### config.mk
export PLATFORM = asap7
export DESIGN_NAME = io_input_debouncer
export DESIGN_NICKNAME = d
export VERILOG_FILES = /design/src/rtl/io_input_debouncer.sv
export SDC_FILE = /design/constraint.sdc
export NUM_CORES = 1
export LEC_CHECK = 0
export ABC_AREA = 0
export BUFFER_PORTS_ARGS = -buffer_cell BUFx2_ASAP7_75t_R
export CAP_MARGIN = 20
export CORE_MARGIN = 2.5
export CORE_UTILIZATION = 60
export CORNER = WC
export CTS_BUF_LIST = BUFx16f_ASAP7_75t_R
export CTS_CLUSTER_DIAMETER = 5
export DETAILED_ROUTE_END_ITERATION = 8
export HOLD_SLACK_MARGIN = 5.0
export PLACE_DENSITY = 0.9
export SLEW_MARGIN = 0
export SYNTH_ARGS = -nofsm -noshare
export SYNTH_HDL_FRONTEND = slang
export SYNTH_SLANG_ARGS = --single-unit
### constraint.sdc
# times in ps, capacitances in fF
create_clock -name clk -period 670 [get_ports clk]
set_clock_uncertainty 5 [all_clocks]
set_input_delay 0 -clock clk [delete_from_list [all_inputs] [get_ports clk]]
set_output_delay 0 -clock clk [all_outputs]
set_load 2 [all_outputs]
### src/rtl/io_input_debouncer.sv
`default_nettype none
// ============================================================================
// Module   : io_input_debouncer
// Purpose  : Conditions raw board keys and slide switches before they reach
//            the memory-mapped IO read registers. Every input passes through
//            a two-flop synchroniser and a per-bit stability filter, so only
//            levels held for DEBOUNCE_CYCLES synchronised cycles are
//            forwarded. Key presses additionally set sticky event flags that
//            software acknowledges with a one-cycle clear pulse.
// Ports    :
//   clk            - system clock, rising-edge active
//   reset          - synchronous, active-high reset
//   keysRaw        - raw key pins, active-low, asynchronous to clk
//   switchesRaw    - raw switch pins, active-high, asynchronous to clk
//   clearKeyEvents - per-bit acknowledge, 1 clears the matching event flag
//   keysStable     - debounced key state, active-high (1 = pressed)
//   switchesStable - debounced switch state
//   keyEvents      - sticky press-event flags
//   eventPending   - OR of keyEvents
// Revision : 1.0 - initial release
// ============================================================================
module io_input_debouncer #(
  parameter int DEBOUNCE_CYCLES = 16,
  parameter int NUM_KEYS        = 4,
  parameter int NUM_SWITCHES    = 10
) (
  input  logic                    clk,
  input  logic                    reset,
  input  logic [NUM_KEYS-1:0]     keysRaw,
  input  logic [NUM_SWITCHES-1:0] switchesRaw,
  input  logic [NUM_KEYS-1:0]     clearKeyEvents,
  output logic [NUM_KEYS-1:0]     keysStable,
  output logic [NUM_SWITCHES-1:0] switchesStable,
  output logic [NUM_KEYS-1:0]     keyEvents,
  output logic                    eventPending
);

  localparam int NUM_INPUTS = NUM_KEYS + NUM_SWITCHES;
  localparam int CNT_W      = (DEBOUNCE_CYCLES > 2) ? $clog2(DEBOUNCE_CYCLES) : 1;
  localparam logic [CNT_W-1:0] CNT_MAX = CNT_W'(DEBOUNCE_CYCLES - 1);

  // --------------------------------------------------------------------------
  // Two-flop synchronisers. Key flops idle high (key released) so that
  // leaving reset never looks like a press.
  // --------------------------------------------------------------------------
  logic [NUM_KEYS-1:0]     key_sync1;
  logic [NUM_KEYS-1:0]     key_sync2;
  logic [NUM_SWITCHES-1:0] sw_sync1;
  logic [NUM_SWITCHES-1:0] sw_sync2;

  always_ff @(posedge clk) begin
    if (reset) begin
      key_sync1 <= '1;
      key_sync2 <= '1;
      sw_sync1  <= '0;
      sw_sync2  <= '0;
    end else begin
      key_sync1 <= keysRaw;
      key_sync2 <= key_sync1;
      sw_sync1  <= switchesRaw;
      sw_sync2  <= sw_sync1;
    end
  end

  // Unified active-high view of all inputs: keys in the low bits, switches
  // above them. Keys are inverted here so every filter sees the same polarity.
  logic [NUM_INPUTS-1:0] level;
  logic [NUM_INPUTS-1:0] stable_cur;
  logic [NUM_INPUTS-1:0] stable_next;

  assign level = {sw_sync2, ~key_sync2};

  // --------------------------------------------------------------------------
  // Per-input stability filter. Each bit owns its own counter and stable
  // flop; the count only advances while the synchronised level disagrees
  // with the accepted level, and any agreement restarts it from zero.
  // --------------------------------------------------------------------------
  generate
    for (genvar i = 0; i < NUM_INPUTS; i++) begin : g_filter
      logic [CNT_W-1:0] count_q;
      logic [CNT_W-1:0] count_d;
      logic             q;
      logic             q_d;

      always_comb begin
        count_d = count_q;
        q_d     = q;
        if (level[i] == q) begin
          count_d = '0;
        end else if (count_q == CNT_MAX) begin
          q_d     = level[i];
          count_d = '0;
        end else begin
          count_d = count_q + 1'b1;
        end
      end

      always_ff @(posedge clk) begin
        if (reset) begin
          count_q <= '0;
          q       <= 1'b0;
        end else begin
          count_q <= count_d;
          q       <= q_d;
        end
      end

      assign stable_cur[i]  = q;
      assign stable_next[i] = q_d;
    end
  endgenerate

  // --------------------------------------------------------------------------
  // Sticky key events. A rise is detected from the filter's next state so the
  // flag sets on the same edge keysStable goes high. Set has priority over an
  // acknowledge arriving on that edge, so a press is never lost.
  // --------------------------------------------------------------------------
  logic [NUM_KEYS-1:0] key_rise;
  logic [NUM_KEYS-1:0] events_q;

  assign key_rise = stable_next[NUM_KEYS-1:0] & ~stable_cur[NUM_KEYS-1:0];

  always_ff @(posedge clk) begin
    if (reset) begin
      events_q <= '0;
    end else begin
      events_q <= key_rise | (events_q & ~clearKeyEvents);
    end
  end

  assign keysStable     = stable_cur[NUM_KEYS-1:0];
  assign switchesStable = stable_cur[NUM_INPUTS-1:NUM_KEYS];
  assign keyEvents      = events_q;
  assign eventPending   = |events_q;

endmodule
`default_nettype wire

# After elaboration in Yosys (flattened, before gate mapping)

Index checks and enable logic that the tools add are counted.

Reductions and logical operators: 25
Bitwise operators: 16
Mux-type cells: 8
Equality and inequality tests: 28
$add $sub $neg: 14

Operators by type and width:

| cell                                                           | number |
|---|---|
| 4-bit by 1-bit adder with 4-bit output (second input constant) | 14 |
| 4-bit == test (second input constant)                          | 14 |
| 3-bit OR reduction                                             | 14 |
| 2-bit AND reduction                                            | 10 |
| 1-bit == test                                                  | 14 |
| 4-bit NOT                                                      | 3 |
| 1-bit NOT                                                      | 10 |
| 4-bit AND                                                      | 2 |
| 1-bit two-way mux                                              | 8 |
| 4-bit OR                                                       | 1 |
| 4-bit OR reduction                                             | 1 |

Output and inout port bits: 19
Logic and storage cells: 124
Flip-flop bits (word level): 102

# Logic depth before layout (Yosys ltp)

Depth after elaboration: 5
Gate-level depth with buffers: 5
Mapped depth without buffers: 3

# Worst setup path before layout

Ideal clock, no wire load.

Kind: reg2reg
Start point: register g_filter[0].count_q[0]
End point: register g_filter[0].q
Cell stages (with the launch flop): 5
Period minus slack after synthesis: 290.3 ps
Path buffers: 1
Slack: 379.7 ps
Data required time: 638.1 ps
Arrival: 258.4 ps
Path through: DFFHQNx1 > OR4x1 > NAND2x1 > OA211x2 > BUFx6f

Cells in the longest elaborated chain, start to end: 3

Ends and longest elaborated chain:

| what                     | line | source |
|---|---|---|
| start: declaration       | 80   | `logic [CNT_W-1:0] count_q;` |
| start signal: assignment | 103  | `count_q <= count_d;` |
| 4-bit == test            | 90   | `end else if (count_q == CNT_MAX) begin` |
| 1-bit two-way mux        | 90   |  |
| 1-bit two-way mux        | 88   | `if (level[i] == q) begin` |
| end signal: assignment   | 104  | `q <= q_d;` |
| end: declaration         | 82   | `logic q;` |

No other way between the ends.
A chain may end at the register's enable or synchronous reset.

# Worst setup path after layout

Start point: register events_q[0], in the netlist keyEvents[0]
End point: output port eventPending

Cells in the longest elaborated chain, start to end: 1

Ends and longest elaborated chain:

| what                     | line | source |
|---|---|---|
| start: declaration       | 119  | `logic [NUM_KEYS-1:0] events_q;` |
| start signal: assignment | 127  | `events_q <= key_rise \| (events_q & ~clearKeyEvents);` |
| 4-bit OR reduction       | 134  | `assign eventPending = \|events_q;` |
| end: declaration         | 35   | `output logic eventPending` |

No other way between the ends.

==> metrics.md <==
| Metric | Value |
|---|---|
| Peak supply drop | `3.05 mV` |
| Syn avg cell area | `0.146 sq um` |
| DP HPWL | `592 um` |
| Switching pwr | `66.8 uW` |
| First-pass GRT wire length | `1430 um` |
| Root Buffer | `BUFx16f` |
| H-tree Lvls | `3` |
| Status | `finished, final reports clean` |
| I/O Pins | `39` |
| Die H | `14.8 um` |
| Synth cell types | `23` |
| Period utilization | `0.427` |
| #FFs+latches synth | `102` |
| # rows | `35` |
| DRC | `0` |
| Ant diodes | `0` |
| CP Launch Type | `flop` |
| Tmin final | `286 ps` |
| Drt pass-1 iters | `4` |
| Sw Share | `0.224` |
| Placed cell areas | `58.7 sq um` |
| Worst-path maximum fanout | `3` |
| Buf/Inv on CP | `2` |
| CTS tree | `built` |
| Pint | `230 uW` |
| Ratio of cells with drive above 1 in the final layout | `0.389` |
| Initial Util | `0.624` |
| Pins Over Slew Limit | `0` |
| Post-Synthesis Cells | `392` |
| Syn-to-layout area delta | `14.5%` |
| Post-Route WL | `871 um` |
| I/O Buffers | `38` |
| Clock power share | `0.466` |
| Number of global-route vias before repair | `3212` |
| Critical-path cell list | `AND4x1 > INVx1 > BUFx2` |
| RSZ-0062 raised after global routing | `false` |
| Die area | `218 sq um` |
| Ys Warns | `1` |
| Worst hold path class | `in -> reg` |
| Crit path max-delay cell type | `DFFHQNx1` |
| Area of the core | `91.9 sq um` |
| Iteration-0 DRC Markers | `64` |
| Vias post-DR | `3218` |
| Critical Path RT | `665 ps` |
| Hold path cells | `2` |
| Total clock buffers created by CTS | `9` |
| Gr usage total | `0.0503` |
| Routed Antenna Nets | `0` |
| Syn nets | `412` |
| Worst slew margin | `0.448` |
| Logic gate share of total power | `0.040` |
| Synthesized cell area | `57.3 sq um` |
| Design Area, Final | `65.6 sq um` |
| Total negative slack | `0 ps` |
| Max clock buf depth | `2` |
| Nets | `462` |
| Critical Path End Type | `output pin` |
| Worst-skew pair later-pin latency | `68 ps` |
| GRT overflow | `0` |
| Via density | `6.22` |
| Die X | `14.8 um` |
| Post-CTS setup buffers | `0` |
| Number of gates resized after cts | `0` |
| Setup CP Type | `reg -> out` |
| Levels on crit path | `3` |
| Final hold violation count | `0` |
| Power density over the cells | `4530 mW/mm^2` |
| Average wire per standard cell | `1.68 um` |
| Filler instances | `370` |
| Largest net degree at the start of global routing | `63` |
| Delay-heaviest family, CP | `flip-flops` |
| Worst slew pin tran | `177 ps` |
| R2R depth | `3` |
| Max_cap viols | `0` |
| Setup violations, final | `0` |
| Flop pwr share | `0.494` |
| Global placement routability congestion | `0.511` |
| Post-synthesis sequential area ratio | `0.519` |
| FMAX | `3490 MHz` |
| CP max stage delay | `96 ps` |
| CP arrival | `281 ps` |
| Leak Pwr | `0.853 uW` |
| CTS sink count | `102` |
| Post-layout util | `0.714` |
| CTS clk-pin slew, worst paths | `21 ps` |
[cells by family (layout without fill, tap and decap cells)]
kind of cell    Yosys count  in the layout  share of synthesized area
buf+inv                  66            121                     0.0837
flops                   102            102                      0.519
xor+xnor                 24             24                     0.0672
simple gates            164            164                      0.255
compound gates           36             36                     0.0750
[final cells by class]
type / instances / area [sq um] / area share
flip-flops and latches: 102 / 29.7 / 0.453
clock inverters: 7 / 1.37 / 0.0209
clock buffers: 9 / 2.89 / 0.0440
inverters: 31 / 1.41 / 0.0216
multi-input cells: 224 / 22.8 / 0.347
well taps: 70 / 2.04 / 0.0311
repair buffers: 74 / 5.39 / 0.0822
[power by group through the flow]
stage          registers [uW]  clock network, uW  logic, uW
5_1_grt                   147                143       12.6
3_3_place_gp              151                  0       8.99
4_1_cts                   147                139       12.0
2_1_floorplan             151                  0       8.23
6_report                  147                139       12.1
3_5_place_dp              151                  0       9.14
[what timing repair did]
item / 4_1_cts / 5_1_grt
endpoints found under the hold margin: 18 / 0
endpoints found under the setup margin: 0 / 0
hold buffers: 36 / 0
[routing by layer]
| layer | track usage | routed length (um) | vias to the layer above |
|---|---|---|---|
| M7 | 0 | 0 | - |
| M3 | 0.111 | 463 | 133 |
| M1 | - | - | 1358 |
| M6 | 0 | 0 | 0 |
| M2 | 0.0859 | 297 | 1702 |
| M5 | 0.0140 | 26 | 0 |
| M4 | 0.0331 | 84 | 25 |
[layout by cell type (no fill, tap or decap)]
cell | Yosys | final
DFFHQNx1 | 102 | 102
BUFx2 | 16 | 74
AND3x1 | 44 | 44
NAND2x1 | 35 | 35
AND2x2 | 33 | 33
INVx1 | 30 | 30
XOR2x2 | 24 | 24
OR3x1 | 14 | 14
OAI21x1 | 14 | 14
OR4x1 | 14 | 14
OA211x2 | 13 | 13
NOR2x1 | 11 | 11
BUFx16f | 0 | 9
OR2x2 | 8 | 8
AND3x2 | 4 | 4
AOI21x1 | 4 | 4
OAI22x1 | 4 | 4
INVx5 | 1 | 3
CKINVDCx8 | 0 | 2
AND4x1 | 1 | 1
OA21x2 | 1 | 1
INVx2 | 0 | 1
CKINVDCx6p67 | 0 | 1
INVx6 | 0 | 1
[path summary, 6_finish.rpt]
check	start	endpoint	slack [ps]
setup / recovery	keyEvents[0]$_SDFF_PP0_	eventPending	384
hold / removal	reset	sw_sync2[3]$_SDFF_PP0_	7
setup reg to reg	g_filter[2].count_q[0]$_SDFF_PP0_	g_filter[2].q$_SDFF_PP0_	389
hold reg to reg	key_sync1[2]$_SDFF_PP1_	key_sync2[2]$_SDFF_PP1_	63
[Yosys cell counts]
master	number	share of area
AND2x2	33	0.050
AND3x1	44	0.067
AND3x2	4	0.0071
AND4x1	1	0.0018
AOI21x1	4	0.0081
BUFx12f	1	0.0046
BUFx2	16	0.020
BUFx3	11	0.017
BUFx4f	1	0.0020
BUFx6f	6	0.015
DFFHQNx1	102	0.52
INVx1	30	0.023
INVx5	1	0.0018
NAND2x1	35	0.053
NOR2x1	11	0.017
OA211x2	13	0.026
OA21x2	1	0.0018
OAI21x1	14	0.028
OAI22x1	4	0.010
OR2x2	8	0.012
OR3x1	14	0.021
OR4x1	14	0.025
XOR2x2	24	0.067
[through the flow]
stage,worst slack [ps],hold slack (ps),total power (uW),std cells
3_3_place_gp,370,30.5,160,465
3_5_place_dp,364,30.5,160,465
5_1_grt,377,9.63,303,517
6_report,384,6.76,298,517
2_1_floorplan,380,4.63,159,392
4_1_cts,391,5.22,298,517
[sequential cells by signal, indices dropped and copies added, names as in the netlist]
signal and cells:
key_sync2 4, key_sync1 4, sw_sync1 10, keyEvents 4, sw_sync2 10, g_filter.count_q 56, g_filter.q 14
(Power assumes the default switching activity.)
